### config.mk
export PLATFORM = ihp-sg13g2
export DESIGN_NAME = pmod_qenc_core
export DESIGN_NICKNAME = d
export VERILOG_FILES = /design/src/rtl/pmod_qenc_core.sv
export SDC_FILE = /design/constraint.sdc
export NUM_CORES = 1
export LEC_CHECK = 0
export ABC_AREA = 1
export BUFFER_PORTS_ARGS = -buffer_cell sg13g2_buf_1
export CELL_PAD_IN_SITES_DETAIL_PLACEMENT = 1
export CELL_PAD_IN_SITES_GLOBAL_PLACEMENT = 1
export CORE_ASPECT_RATIO = 1.4
export CORE_MARGIN = 20
export CORE_UTILIZATION = 44
export CTS_CLUSTER_DIAMETER = 120
export DETAILED_ROUTE_END_ITERATION = 8
export GPL_ROUTABILITY_DRIVEN = 0
export GPL_TIMING_DRIVEN = 0
export PLACE_DENSITY = 0.88
export SETUP_SLACK_MARGIN = 0.2
export SLEW_MARGIN = 20
export SYNTH_ARGS = -nofsm -noshare
export SYNTH_HDL_FRONTEND = slang
export SYNTH_SLANG_ARGS = --single-unit
### constraint.sdc
create_clock -name clk -period 4.1 [get_ports clk]
set_input_delay 0.615 -clock clk [delete_from_list [all_inputs] [get_ports clk]]
set_output_delay 0.615 -clock clk [all_outputs]
set_load 0.02 [all_outputs]
### src/rtl/pmod_qenc_core.sv
// pmod_qenc_core
// Multi-channel quadrature rotary-encoder core for the slot bus.
// Each channel synchronises and debounces its A, B, button and switch pins.
// It decodes quadrature in x4 or x1 mode into a signed position counter, and
// it latches sticky button-press and illegal-transition flags.
//
// Ports:
//   clk      system clock
//   reset    asynchronous, active-high reset
//   cs       slot select, qualifies write
//   read     read strobe (reads have no side effects)
//   write    write strobe
//   addr     word address: 0 STATUS, 1 CTRL, 2 DB_LIMIT, 3+i POS_i
//   wr_data  write data
//   rd_data  read data, combinational mux of addr
//   enc_a    raw quadrature A, one bit per channel
//   enc_b    raw quadrature B, one bit per channel
//   enc_btn  raw push-button, one bit per channel
//   enc_sw   raw slide switch, one bit per channel
module pmod_qenc_core #(
    parameter int N_CH       = 2,
    parameter int CNT_W      = 16,
    parameter int DB_W       = 16,
    parameter int DB_DEFAULT = 1000
) (
    input  logic            clk,
    input  logic            reset,
    input  logic            cs,
    input  logic            read,
    input  logic            write,
    input  logic [4:0]      addr,
    input  logic [31:0]     wr_data,
    output logic [31:0]     rd_data,
    input  logic [N_CH-1:0] enc_a,
    input  logic [N_CH-1:0] enc_b,
    input  logic [N_CH-1:0] enc_btn,
    input  logic [N_CH-1:0] enc_sw
);

    localparam int NSIG = 4 * N_CH;
    localparam logic [CNT_W-1:0] POS_MAX = {1'b0, {(CNT_W-1){1'b1}}};
    localparam logic [CNT_W-1:0] POS_MIN = {1'b1, {(CNT_W-1){1'b0}}};

    logic [NSIG-1:0]  raw, sync1, sync2, filt;
    logic [DB_W-1:0]  db_cnt [NSIG];
    logic [DB_W-1:0]  db_limit, eff_limit;
    logic [1:0]       ctrl;
    logic [CNT_W-1:0] pos [N_CH];
    logic [1:0]       prev_ab [N_CH];
    logic [N_CH-1:0]  prev_btn, btn_evt, err;
    logic [N_CH-1:0]  filt_a, filt_b, filt_btn, filt_sw;
    logic [N_CH-1:0]  step_up, step_dn, err_set, btn_rise;
    logic [N_CH-1:0]  clr_evt, clr_err;
    logic             wr_en;
    logic             unused_bits;

    // All pins of all channels share one synchroniser/filter vector.
    // The layout is A, then B, then BTN, then SW, each N_CH wide.
    assign raw      = {enc_sw, enc_btn, enc_b, enc_a};
    assign filt_a   = filt[N_CH-1:0];
    assign filt_b   = filt[2*N_CH-1:N_CH];
    assign filt_btn = filt[3*N_CH-1:2*N_CH];
    assign filt_sw  = filt[4*N_CH-1:3*N_CH];

    assign wr_en     = cs & write;
    assign eff_limit = (db_limit == '0) ? DB_W'(1) : db_limit;
    assign btn_rise  = filt_btn & ~prev_btn;
    assign clr_evt   = (wr_en && addr == 5'd0) ? wr_data[16 +: N_CH] : '0;
    assign clr_err   = (wr_en && addr == 5'd0) ? wr_data[24 +: N_CH] : '0;

    // Reads carry no side effects, so the read strobe is intentionally ignored.
    assign unused_bits = ^{read, wr_data};

    // Quadrature step decode per channel, comparing last cycle's filtered {A,B}
    // with the current one. In x1 mode, only the transitions into 00 count.
    for (genvar g = 0; g < N_CH; g++) begin : g_dec
        logic [1:0] cur;
        logic [1:0] pv;
        logic       fwd4, rev4;
        assign cur  = {filt_a[g], filt_b[g]};
        assign pv   = prev_ab[g];
        assign fwd4 = (pv == 2'b00 && cur == 2'b01) || (pv == 2'b01 && cur == 2'b11) ||
                      (pv == 2'b11 && cur == 2'b10) || (pv == 2'b10 && cur == 2'b00);
        assign rev4 = (pv == 2'b00 && cur == 2'b10) || (pv == 2'b10 && cur == 2'b11) ||
                      (pv == 2'b11 && cur == 2'b01) || (pv == 2'b01 && cur == 2'b00);
        assign step_up[g] = ctrl[0] ? (pv == 2'b10 && cur == 2'b00) : fwd4;
        assign step_dn[g] = ctrl[0] ? (pv == 2'b01 && cur == 2'b00) : rev4;
        assign err_set[g] = ((cur ^ pv) == 2'b11);
    end

    // Two-flop synchroniser followed by a per-signal debounce filter.
    // The ">=" comparison lets a counter that already passed a newly lowered
    // limit commit on the next cycle that the synced value still differs.
    always_ff @(posedge clk or posedge reset) begin
        if (reset) begin
            sync1 <= '0;
            sync2 <= '0;
            filt  <= '0;
            for (int k = 0; k < NSIG; k++) db_cnt[k] <= '0;
        end else begin
            sync1 <= raw;
            sync2 <= sync1;
            for (int k = 0; k < NSIG; k++) begin
                if (sync2[k] == filt[k]) begin
                    db_cnt[k] <= '0;
                end else if (({1'b0, db_cnt[k]} + {{DB_W{1'b0}}, 1'b1}) >= {1'b0, eff_limit}) begin
                    filt[k]   <= sync2[k];
                    db_cnt[k] <= '0;
                end else begin
                    db_cnt[k] <= db_cnt[k] + DB_W'(1);
                end
            end
        end
    end

    // Control registers written from the bus.
    always_ff @(posedge clk or posedge reset) begin
        if (reset) begin
            ctrl     <= '0;
            db_limit <= DB_W'(DB_DEFAULT);
        end else begin
            if (wr_en && addr == 5'd1) ctrl     <= wr_data[1:0];
            if (wr_en && addr == 5'd2) db_limit <= wr_data[DB_W-1:0];
        end
    end

    // Position counters, edge history and sticky flags.
    // A CPU write to a position drops any step that occurs in the same cycle.
    // For the flags, a new event wins over a write-1-to-clear on the same bit.
    always_ff @(posedge clk or posedge reset) begin
        if (reset) begin
            prev_btn <= '0;
            btn_evt  <= '0;
            err      <= '0;
            for (int i = 0; i < N_CH; i++) begin
                pos[i]     <= '0;
                prev_ab[i] <= '0;
            end
        end else begin
            prev_btn <= filt_btn;
            btn_evt  <= (btn_evt & ~clr_evt) | btn_rise;
            err      <= (err & ~clr_err) | err_set;
            for (int i = 0; i < N_CH; i++) begin
                prev_ab[i] <= {filt_a[i], filt_b[i]};
                if (wr_en && addr == 5'(3 + i)) begin
                    pos[i] <= wr_data[CNT_W-1:0];
                end else if (step_up[i]) begin
                    if (!(ctrl[1] && pos[i] == POS_MAX)) pos[i] <= pos[i] + CNT_W'(1);
                end else if (step_dn[i]) begin
                    if (!(ctrl[1] && pos[i] == POS_MIN)) pos[i] <= pos[i] - CNT_W'(1);
                end
            end
        end
    end

    // Read mux. Unmapped addresses and absent channels read as zero.
    always_comb begin
        rd_data = '0;
        case (addr)
            5'd0: begin
                rd_data[0  +: N_CH] = filt_btn;
                rd_data[8  +: N_CH] = filt_sw;
                rd_data[16 +: N_CH] = btn_evt;
                rd_data[24 +: N_CH] = err;
            end
            5'd1: rd_data[1:0] = ctrl;
            5'd2: rd_data[DB_W-1:0] = db_limit;
            default: begin
                for (int i = 0; i < N_CH; i++) begin
                    if (addr == 5'(3 + i)) rd_data = 32'(signed'(pos[i]));
                end
            end
        endcase
    end

endmodule
== Word-level counts from Yosys, hierarchy flattened ==
Cells that the tools add are included.

* Logic and storage cells: 209
* Input port bits: 50
* Output and inout bits: 32
* Register bits: 212

* Equal/unequal tests: 34
* Order comparisons: 8
* Reduce and logical (&&, ||, !) cells: 58
* Add/subtract/negate cells: 20
* Mux-type cells: 43
* Bitwise logic cells: 19

{| class="wikitable"
|+ Operators with widths
! operator !! count
|-
| $mux 16 || 27
|-
| $add 16x1->16 const B || 10
|-
| $add 16x1->17 const B || 8
|-
| $ge 17x16->1 || 8
|-
| $mux 32 || 2
|-
| $eq 16x15->1 const B || 2
|-
| $eq 16x16->1 const B || 2
|-
| $sub 16x1->16 const B || 2
|-
| $logic_and 1x1->1 || 25
|-
| $pmux 6 s2 || 2
|-
| $eq 2x2->1 const B || 10
|-
| $logic_not 16->1 || 1
|-
| $reduce_and 2->1 || 8
|-
| $logic_or 1x1->1 || 12
|-
| $mux 6 || 2
|-
| $ne 3x3->1 const B || 4
|-
| $pmux 2 s3 || 2
|-
| $eq 5x2->1 const B || 2
|-
| $eq 1x1->1 || 8
|-
| $eq 2x1->1 const B || 4
|-
| $logic_not 2->1 || 4
|-
| $not 1->1 || 8
|-
| $pmux 2 s2 || 2
|-
| $and 2x2->2 || 3
|-
| other kinds (13) || 24
|}

== Longest topological paths before layout ==
Gate-level depths: netlist of run 1.

* Word-level depth: 9
* Depth in mapped cells: 25
* Gate-level depth less buffers: 24

== Worst setup path after synthesis of run 1 ==
No wires, ideal clock.

* Kind: input to output
* From: input addr[0]
* To: output rd_data[16]
* Arrival time: 1,551 ps
* Stages on the path: 7
* Buffers on the path: 1
* Setup slack: 1,934 ps
* Required time: 3,485 ps
* Path through: nor3_1 -> nand2_1 -> buf_1 -> inv_1 -> a22oi_1 -> inv_1 -> a21o_1

* Longest elaborated chain between the ends: 4
* Elaborated cells between the ends (all ways): 9
* Those cells by class: eq/ne (4); mux (3); reduce/logical (2)

{| class="wikitable"
|+ RTL lines
! item !! RTL line !! RTL
|-
| from (decl) || 31 || <nowiki>input logic [4:0] addr,</nowiki>
|-
| $eq 5x2->1 || 170 || <nowiki>if (addr == 5'(3 + i)) rd_data = 32'(signed'(pos[i]));</nowiki>
|-
| $mux 32 (2 in a row) || 170 ||
|-
| $pmux 2 s2 (*) || 159 || <nowiki>case (addr)</nowiki>
|-
| to (decl) || 33 || <nowiki>output logic [31:0] rd_data,</nowiki>
|}

Every way passes the cells marked *; elsewhere a longest branch is shown, timed or not.

== Worst setup path after layout of run 1 ==
* From: register db_limit[1]
* To: register db_cnt[78] (netlist name)

* Longest elaborated chain between the ends: 5

{| class="wikitable"
|+ RTL lines
! item !! RTL line !! RTL
|-
| from (decl) || 46 || <nowiki>logic [DB_W-1:0] db_limit, eff_limit;</nowiki>
|-
| from (signal assigned) || 120 || <nowiki>db_limit <= DB_W'(DB_DEFAULT);</nowiki>
|-
| from (signal assigned) || 123 || <nowiki>if (wr_en && addr == 5'd2) db_limit <= wr_data[DB_W-1:0];</nowiki>
|-
| $logic_not 16->1 || 66 || <nowiki>assign eff_limit = (db_limit == '0) ? DB_W'(1) : db_limit;</nowiki>
|-
| $mux 16 (*) || 66 ||
|-
| $ge 17x16->1 (*) || 106 || <nowiki>end else if (({1'b0, db_cnt[k]} + {{DB_W{1'b0}}, 1'b1}) >= {1'b0, eff_limit}) begin</nowiki>
|-
| $mux 16 (*) || 106 ||
|-
| $mux 16 (*) || 104 || <nowiki>if (sync2[k] == filt[k]) begin</nowiki>
|-
| to (signal, indexed assignment) || 110 || <nowiki>db_cnt[k] <= db_cnt[k] + DB_W'(1);</nowiki>
|-
| to (decl) || 45 || <nowiki>logic [DB_W-1:0] db_cnt [NSIG];</nowiki>
|}

Marks and branches as above.
A chain may end at the register's enable or synchronous reset.

==> results.yml, run 1 <==
status:
  outcome: "finished, final reports clean"
placed_design:
  io_buffers: 68
  dp_cells: 1904
  dp_hpwl_um: 47150
synth:
  synth_warnings: 1
  syn_area_mm2: 0.02399
  synth-seq-area-share_pct: 43.30
  yosysUniqueCellTypes: 30
  synth.avg_cell_area_um2: 13.77
  synth_seq_cells: 212
  syn_inst: 1742
  synthesis.nets: 1792
die:
  die_h_um: 316.3
  rows: 72
  core_mm2: 0.05356
  ioPinCount: 82
  num_tap_cells: 0
  start_util_pct: 44.79
  die_area_mm2: 0.07506
  die_w_um: 237.3
global_routing:
  first_global_vias: 11850
  grt_pass1_wl_um: 88530
  globalRouteOverflowTotal: 0
  grt_usage_pct: 10.34
  grt_max_degree: 9
  antenna_found_initial: 0
timing:
  holdWs_ns: 0.1904
  drv_fanout: 0
  tightest_slew_ns: 0.3946
  clock_skew_ns: 0.01686
  rsz0062_at_grt: "false"
  fin_setup_tns_ns: 0
  finalHoldViolations: 0
  final_max_slew_viol_count: 0
  finalCriticalPeriod_ns: 3.049
  slew_headroom_pct: 84.26
  fin_crit_sh_pct: 74.37
  fmax_mhz: 328.0
  setup_violations: 0
pwr:
  p_sw_share_pct: 20.21
  ir_drop_mv: 2.242
  p_int_mw: 4.167
  seqPwrFrac_pct: 56.7
  p_leak_nw: 1603
  power_frac_comb_pct: 10.7
  p_sw_mw: 1.056
  pwr-share-clk_pct: 32.6
  pwr_density_cell_mw_per_mm2: 196.7
critical_path:
  worst_setup_path_end_kind: "flip-flop"
  worst_setup_path_start_kind: "flip-flop"
  critPathMaxFanout: 8
  cp.required_ns: 4.28
  criticalPathCategory: "reg2reg"
  cp_data_arrival_time_ns: 3.23
cts:
  clkTransAtPathRegs_ns: 0.03
  ctsHoldBuffers: 0
  clock_path_buffers: 3
  cts_tree: "done"
  cts-root-buf: "buf_8"
  postCtsSetupRepairBufs: 0
  cts.sink_count: 212
  cts_resized: 0
  clock_latency_ns: 0.32
  cts_buffers: 32
  cts-htree-levels: 2
layout:
  finalNonFillerCells: 1938
  final_cell_mix: "288 x inv_1, 241 x nand2_1, 239 x nor2_1, 213 x buf_1, 212 x dfrbpq_1"
  layout-drive-gt1-share_pct: 9.598
  final_net_count: 1988
  final_common_cell: "inv_1"
  syn_to_final_growth_pct: 10.74
  n_antenna_cell: 0
route:
  wl_metal2_um: 33260
  wl_um: 58800
  drt_pass1_iterations: 4
  num_vias: 12290
  first_iter_violations: 897
  wl_metal4_um: 5007
  wl_metal3_um: 20520
  viasPerCell: 6.341
  drc_errors: 0
  postRouteAntennaNets: 0
  wire_per_inst_um: 30.34
flow_run:
  drv_cap: 0
worst_hold_path:
  hold_class: "reg2reg"
## routing by layer
metal | vias to the layer above | share of wire, % | global-route usage [%]
Metal5 | - | 0 | 0
Metal4 | 2 | 8.5 | 1.259
Metal3 | 490 | 35 | 12.86
Metal2 | 5706 | 57 | 29.01
Metal1 | 6091 | - | -
## registers in the layout (all words and copies together) (netlist names)
| register | flops |
|---|---|
| btn_evt | 2 |
| ctrl | 2 |
| db_cnt | 128 |
| db_limit | 16 |
| err | 2 |
| filt | 8 |
| g_dec.pv | 4 |
| pos | 32 |
| prev_btn | 2 |
| sync1 | 8 |
| sync2 | 8 |
## area by class of cell
type	instances	area (um^2)
buffer	82	947.1
clock buffer	33	1388
clock inverter	1	10.89
fill	3893	27000
inverter	313	1749
multi-input combinational	1135	10910
sequential	212	10390
timing repair buffer	162	1176
## through the flow
stage	util (%)	setup WS [ns]	area [um^2]	total power [mW]
after floorplan	-	1.456	23990	3.336
after global placement	45.71	0.5468	24480	3.488
after detailed placement	46.99	1.055	25170	3.533
after CTS	49.60	1.050	26560	5.219
after global routing	49.60	0.7889	26560	5.362
final	49.60	1.051	26560	5.224
## cells in the mapped netlist
| cell type | n | area, um^2 |
|---|---|---|
| xor2_1 | 40 | 580.6 |
| a221oi_1 | 4 | 58.06 |
| and3_1 | 2 | 25.40 |
| nand4_1 | 23 | 250.4 |
| nor3_2 | 23 | 375.6 |
| a21o_1 | 6 | 76.20 |
| nand3b_1 | 4 | 50.80 |
| nor2_1 | 239 | 1735 |
| nand2_2 | 33 | 359.3 |
| buf_4 | 9 | 130.6 |
| nor2_2 | 40 | 435.5 |
| or3_1 | 1 | 12.70 |
| nor3_1 | 7 | 63.50 |
| nor2b_1 | 18 | 163.3 |
| mux2_1 | 1 | 18.14 |
| and2_1 | 6 | 54.43 |
| inv_2 | 24 | 174.2 |
| xnor2_1 | 110 | 1597 |
| nor4_1 | 8 | 87.09 |
| dfrbpq_1 | 212 | 10390 |
| buf_8 | 17 | 401.0 |
| buf_2 | 5 | 45.36 |
| nand3_1 | 57 | 517.1 |
| a21oi_1 | 28 | 254.0 |
| nand2b_1 | 11 | 99.79 |
| nand2_1 | 241 | 1749 |
| a22oi_1 | 128 | 1389 |
| o21ai_1 | 105 | 952.6 |
| buf_1 | 51 | 370.1 |
| inv_1 | 289 | 1573 |
## power groups by stage
stage	logic [mW]	registers, mW	clock network (mW)
floorplan	0.362	2.97	0
global placement	0.491	3.00	0
detailed placement	0.551	2.98	0
CTS	0.556	2.96	1.70
global route	0.612	2.97	1.78
finish	0.561	2.96	1.70
## critical path, cell delays in order, from the launching register on
cell,delay [ns]
dfrbpq_1,0.16
buf_2,0.09
buf_1,0.17
inv_1,0.10
nand4_1,0.22
nor2_1,0.10
a21oi_1,0.26
inv_2,0.14
a22oi_1,0.08
o21ai_1,0.13
nand3_1,0.11
nand2_1,0.06
nand2_1,0.06
nand2_1,0.05
nand2_1,0.06
nand2_1,0.04
nand2_1,0.06
nand2_1,0.05
o21ai_1,0.05
nand2_1,0.06
nand2_1,0.06
nand2_1,0.04
nand3_1,0.12
nand2_2,0.06
nand2_2,0.18
buf_8,0.14
buf_1,0.17
nor2_1,0.10
## kinds of logic after synthesis
family	after synthesis	share of synthesized area, %
AO/OA/AOI/OAI	271	11.38
XOR/XNOR	150	9.078
buffers and inverters	395	11.23
flip-flops	212	43.30
multiplexers	1	0.07565
AND/OR/NAND/NOR	713	24.93
## final timing paths
kind	startpoint	endpoint	slack (ns)	depth (start not counted)
max reg2reg	db_limit[1]$_DFFE_PP0P_	db_cnt[78]$_DFF_PP0_	1.05	27
min reg2reg	sync1[0]$_DFF_PP0_	sync2[0]$_DFF_PP0_	0.19	0
max	db_limit[1]$_DFFE_PP0P_	db_cnt[78]$_DFF_PP0_	1.05	27
min in group asynchronous	reset	db_cnt[59]$_DFF_PP0_	0.86	4
min	sync1[0]$_DFF_PP0_	sync2[0]$_DFF_PP0_	0.19	0
max in group asynchronous	reset	prev_btn[1]$_DFF_PP0_	2.56	6
(Power assumes the default switching activity.)
==> run 2, diff against run 1 <==
Clock period 4.1 ns to 2.55 ns, I/O delays scaled along.
==> run 2 against run 1 <==
  * The flow now finishes with violations (negative setup slack)
  * Final area increased by 13%
  * Largest cell class unchanged
  * Clock skew is 0.0031 ns lower
  * Register-to-register slack got worse by 1.2 ns
==> results.yml, run 2 (synthesis gave the netlist of run 1 again) <==
timing:
  slew_headroom_pct: 84.32
  fin_setup_tns_ns: -2.281
  fmax_mhz: 369.5
  drv_fanout: 0
  finalCriticalPeriod_ns: 2.706
  setup_violations: 42
  fin_crit_sh_pct: 106.1
  rsz0062_at_grt: "true"
  holdWs_ns: 0.1546
  clock_skew_ns: 0.01373
  finalHoldViolations: 0
  tightest_slew_ns: 0.3931
  final_max_slew_viol_count: 0
  layout_setup_ws_ns: -0.1563
cts:
  cts-root-buf: "buf_8"
  clkTransAtPathRegs_ns: 0.03
  ctsHoldBuffers: 0
  clock_path_buffers: 3
  cts_buffers: 32
  cts.sink_count: 212
  clock_latency_ns: 0.32
  cts-htree-levels: 2
  cts_tree: "done"
route:
  wire_per_inst_um: 37.29
  viasPerCell: 6.968
  wl_um: 78980
  num_vias: 14760
  postRouteAntennaNets: 0
  wl_metal2_um: 41120
  drc_errors: 0
  first_iter_violations: 1523
  wl_metal4_um: 11960
  wl_metal3_um: 25820
  drt_pass1_iterations: 5
worst_hold_path:
  hold_depth: 1
  hold_class: "in2reg"
  holdPathEnd: "sync1[5]$_DFF_PP0_"
  hp-start: "enc_btn[1]"
layout:
  final_common_cell: "buf_1"
  top_register: "db_cnt"
  multi_input_area_mm2: 0.01164
  final-seq-area_mm2: 0.01042
  largestRegisters: "db_cnt x128, pos x32, db_limit x16"
  finalNonFillerCells: 2118
  final_cell_mix: "340 x buf_1, 264 x inv_1, 194 x dfrbpq_1, 168 x nand2_1, 152 x nor2_2"
  fin_area_mm2: 0.02995
  fillers: 3778
  finish.utilization_pct: 55.91
  syn_to_final_growth_pct: 24.84
  layout-drive-gt1-share_pct: 22.57
  n_antenna_cell: 0
  final_net_count: 2168
  largest_reg_flops: 128
die:
  start_util_pct: 44.79
  rows: 72
  die_w_um: 237.3
  core_mm2: 0.05356
  die_h_um: 316.3
  ioPinCount: 82
  die_area_mm2: 0.07506
  num_tap_cells: 0
critical_path:
  cpMaxStageDelayCell: "xnor2_1"
  path_buf_inv: 8
  worst_setup_path_end_kind: "flip-flop"
  max_stage_delay_ns: 0.22
  worst_setup_path_start_kind: "flip-flop"
  rrSetupSlack_ns: -0.16
  critPathMaxFanout: 3
  r2r-end: "filt[3]$_DFFE_PP0P_"
  cp_data_arrival_time_ns: 2.89
  critPathTopFamily: "simple AND/OR/NAND/NOR gates"
  rr_startpoint: "db_cnt[65]$_DFF_PP0_"
  reg2reg_depth: 25
  cpMostUsedCell: "nand2_2"
  criticalPathCategory: "reg2reg"
  cp.required_ns: 2.73
status:
  outcome: "finished with violations"
  violations: "negative setup slack"
global_routing:
  grt_usage_pct: 11.87
  grt_pass1_wl_um: 100700
  first_global_vias: 12930
  globalRouteOverflowTotal: 0
  grt_max_degree: 9
  antenna_found_initial: 0
placed_design:
  dp_hpwl_um: 46860
  io_buffers: 68
  dp_cells: 1903
  place_area_mm2: 0.02516
flow_run:
  drv_cap: 0
pwr:
  pwr_density_cell_mw_per_mm2: 291.6
  p_leak_nw: 1410
  ir_drop_mv: 5.731
## run 2: changes by cell type in the layout (fill, tap and decap cells not counted), sizes merged
cell  before  now
buf      277  457
## run 2: worst max path at each step
stage	start	end	depth (start not counted)
global placement	db_limit[15]$_DFFE_PP0P_	db_cnt[69]$_DFF_PP0_	24
detailed placement	db_limit[1]$_DFFE_PP0P_	db_cnt[78]$_DFF_PP0_	27
finish	db_cnt[65]$_DFF_PP0_	filt[3]$_DFFE_PP0P_	25
global route	db_cnt[65]$_DFF_PP0_	filt[3]$_DFFE_PP0P_	25
CTS	db_limit[1]$_DFFE_PP0P_	db_cnt[6]$_DFF_PP0_	26
floorplan	db_cnt[112]$_DFF_PP0_	db_cnt[122]$_DFF_PP0_	24
## run 2: timing repair
item / in CTS / in global routing
pin swaps: 62 / 115
resized for setup: 193 / 191
endpoints found under the setup margin: 164 / 175
setup buffers: 78 / 103
## run 2: area by class of cell
| class | instances | share of cell area (%) |
|---|---|---|
| repair buffers | 342 | 11.48 |
| multi-input cells | 1135 | 38.87 |
| clock inverters | 1 | 0.03635 |
| inverters | 313 | 6.144 |
| clock buffers | 33 | 4.635 |
| flip-flops and latches | 212 | 34.79 |
| plain buffers | 82 | 4.041 |
## run 2: metal layers
layer   global-route usage [%]  part of all wire [%]  up-vias
Metal3                   14.06                    33     1198
Metal1                       -                     -     6439
Metal4                   2.449                    15       15
Metal5                       0                 0.092        -
Metal2                   33.19                    52     7106
## run 2: power by group
part	internal, mW	switching (mW)
combinational	0.427	0.722
clock	1.73	1.07
sequential	4.67	0.102
## run 2: stage by stage
step	power (mW)	setup slack [ns]
after floorplan	5.350	0.5951
after global placement	5.589	-0.2296
after detailed placement	5.676	-0.4381
after CTS	8.499	0.1088
after global routing	8.910	-0.3760
final	8.733	-0.1563
==> run 3, diff against run 2 <==
Settings changed: ABC_AREA 1 to 0, CORE_MARGIN 20 to 24, CORE_UTILIZATION 44 to 45.
==> run 3 against run 2 <==
  * The flow now finishes without violations
  * Flip-flop and latch count is the same
  * Cell count grew 7.4%
  * Combinational power grew 20%
  * First-iteration DRC count shrank 4.5%
  * Sequential power shrank 2%
  * Wire length grew 0.94%
  * Sequential share of layout area shrank 2.0 points
  * Synthesized cell count grew 15%
  * Area after synthesis grew 17%
  * Die area grew 19%
  * Power grew 3.0%
  * Global-route usage shrank 0.49 points
  * Critical endpoint is now db_cnt[91]$_DFF_PP0_
  * Largest power group unchanged
==> results.yml, run 3 <==
synth:
  syn_area_mm2: 0.02811
  synth_warnings: 1
  synth-seq-area-share_pct: 36.95
  syn_inst: 2006
  synth.largest_area_cell: "dfrbpq_1"
  synth_flop_cell: "dfrbpq_1"
  synthesis.nets: 2056
  synth.avg_cell_area_um2: 14.01
  synth_seq_cells: 212
  yosysUniqueCellTypes: 36
  synth.most_common_cell: "nor2_1"
  yosys-top-cells-area: "dfrbpq_1 37%, xnor2_1 6.4%, nor2_1 5.8%, buf_1 4.8%, o21ai_1 4.5%"
  synthTopCellsByCount: "224 x nor2_1, 212 x dfrbpq_1, 185 x buf_1"
  netlist.area_leader.share_pct: 36.95
die:
  start_util_pct: 45.73
  num_tap_cells: 0
  ioPinCount: 82
  die_area_mm2: 0.08911
  rows: 77
  die_h_um: 343.7
  core_mm2: 0.06147
  die_w_um: 259.2
pwr:
  p_int_mw: 7.025
  seqPwrFrac_pct: 52.2
  pwr_density_cell_mw_per_mm2: 283.6
  p_sw_share_pct: 21.86
  ir_drop_mv: 14.62
  power_frac_comb_pct: 15.4
  p_leak_nw: 1789
  p_sw_mw: 1.966
  pwr-share-clk_pct: 32.4
route:
  wl_metal4_um: 9920
  viasPerCell: 7.074
  drt_pass1_iterations: 5
  wl_metal3_um: 28270
  first_iter_violations: 1455
  postRouteAntennaNets: 0
  wl_um: 79720
  drc_errors: 0
  wire_per_inst_um: 35.06
  wl_metal2_um: 41500
  num_vias: 16090
critical_path:
  worst_setup_path_start_kind: "flip-flop"
  critPathTopFamily: "buffers and inverters"
  cp_cell_sequence: "buf_2, inv_1, buf_8, nor4_2, a21oi_2, buf_1, a221oi_1, o21ai_1, and4_1, o21ai_1, buf_2, nand2_2, buf_4, buf_4, buf_4, nor2_1"
  max_stage_delay_ns: 0.25
  path_buf_inv: 8
  cpMaxStageDelayCell: "nor4_2"
  cp_data_arrival_time_ns: 2.42
  cp.required_ns: 2.68
  worst_setup_path_end_kind: "flip-flop"
  criticalPathCategory: "reg2reg"
  critPathMaxFanout: 8
  cpMostUsedCell: "buf_4"
layout:
  final_common_cell: "buf_1"
  top_register: "db_cnt"
  final_net_count: 2324
  layout-drive-gt1-share_pct: 11.43
  fillers: 4340
  largestRegisters: "db_cnt x128, pos x32, db_limit x16"
  n_antenna_cell: 0
  final_cell_mix: "352 x buf_1, 222 x nor2_1, 212 x dfrbpq_1, 139 x o21ai_1, 126 x a21oi_1"
  syn_to_final_growth_pct: 12.82
  largest_reg_flops: 128
cts:
  clock_latency_ns: 0.26
  cts_buffers: 32
  ctsHoldBuffers: 0
  clkTransAtPathRegs_ns: 0.03
  cts-htree-levels: 2
  cts_tree: "done"
  cts-root-buf: "buf_16"
  cts.sink_count: 212
  clock_path_buffers: 3
timing:
  fin_crit_sh_pct: 90.18
  clock_skew_ns: 0.007817
  slew_headroom_pct: 84.78
  finalCriticalPeriod_ns: 2.300
  finalHoldViolations: 0
  tightest_slew_ns: 0.3815
  rsz0062_at_grt: "true"
  drv_fanout: 0
  final_max_slew_viol_count: 0
  holdWs_ns: 0.1887
  layout_setup_ws_ns: 0.2504
  fmax_mhz: 434.9
  setup_violations: 0
status:
  outcome: "finished, final reports clean"
placed_design:
  io_buffers: 64
  dp_hpwl_um: 61450
  place_ws_ns: -0.2974
global_routing:
  grt_max_degree: 9
  first_global_vias: 15220
  grt_pass1_wl_um: 116700
  antenna_found_initial: 0
  grt_usage_pct: 11.38
  globalRouteOverflowTotal: 0
worst_hold_path:
  hold_class: "reg2reg"
flow_run:
  drv_cap: 0
run 3: cell families (layout without fill, tap and decap cells):
kind of cell,after synthesis,count (layout),share of synthesized area [%]
and+or+nand+nor,792,792,25.55
muxes,36,36,2.324
DFF,212,212,36.95
buffers and inverters,384,652,11.44
xor gates and xnor gates,159,159,8.210
AOI/OAI and AO/OA,423,423,15.52
run 3: final cells by class:
class                      instances  area (um^2)  area share, %
sequential                       212        10390          32.75
clock buffer                      33         1497          4.720
inverter                          79        437.3          1.379
multi-input combinational       1410        14610          46.07
clock inverter                     1        10.89        0.03432
buffer                           305         2825          8.907
timing repair buffer             234         1949          6.144
run 3: final timing paths:
kind                                        endpoint               startpoint  depth (start not counted)  slack [ns]
worst max register to register  db_cnt[91]$_DFF_PP0_  db_limit[5]$_DFFE_PP1P_                         16        0.25
max in group asynchronous        filt[4]$_DFFE_PP0P_                    reset                          7        0.99
worst max-delay path            db_cnt[91]$_DFF_PP0_  db_limit[5]$_DFFE_PP1P_                         16        0.25
worst min register to register    sync2[6]$_DFF_PP0_       sync1[6]$_DFF_PP0_                          0        0.19
worst min-delay path              sync2[6]$_DFF_PP0_       sync1[6]$_DFF_PP0_                          0        0.19
min in group asynchronous       db_cnt[47]$_DFF_PP0_                    reset                          3        0.59
run 3: power by group through the flow:
stage / Clock [mW] / Sequential (mW) / Combinational [mW]
after global placement: 0 / 4.73 / 1.16
after global routing: 3.04 / 4.70 / 1.49
after CTS: 2.93 / 4.69 / 1.33
after detailed placement: 0 / 4.72 / 1.29
after floorplan: 0 / 4.71 / 0.794
final: 2.92 / 4.69 / 1.38
run 3: routing by layer:
| metal | share of wire [%] | global-route usage (%) | vias up |
|---|---|---|---|
| Metal5 | 0.039 | 0 | - |
| Metal4 | 12 | 2.490 | 10 |
| Metal2 | 52 | 31.27 | 7709 |
| Metal1 | - | - | 7485 |
| Metal3 | 35 | 14.06 | 882 |
run 3: what timing repair did:
| action | CTS | global route |
|---|---|---|
| hold endpoints to repair | 0 | 0 |
| pin swaps | 10 | 23 |
| gates resized for setup | 53 | 53 |
| endpoints found under the setup margin | 133 | 81 |
| setup buffers | 18 | 26 |
run 3: metrics by stage:
step	util, %	area [um^2]	TNS [ns]	total power [mW]	cells
finish	51.59	31720	0	8.993	2274
detailed placement	47.98	29500	-10.22	6.017	2196
global route	51.59	31720	0	9.228	2274
global placement	46.50	28580	0	5.887	2070
CTS	50.88	31280	0	8.952	2248
floorplan	-	28120	0	5.506	2006
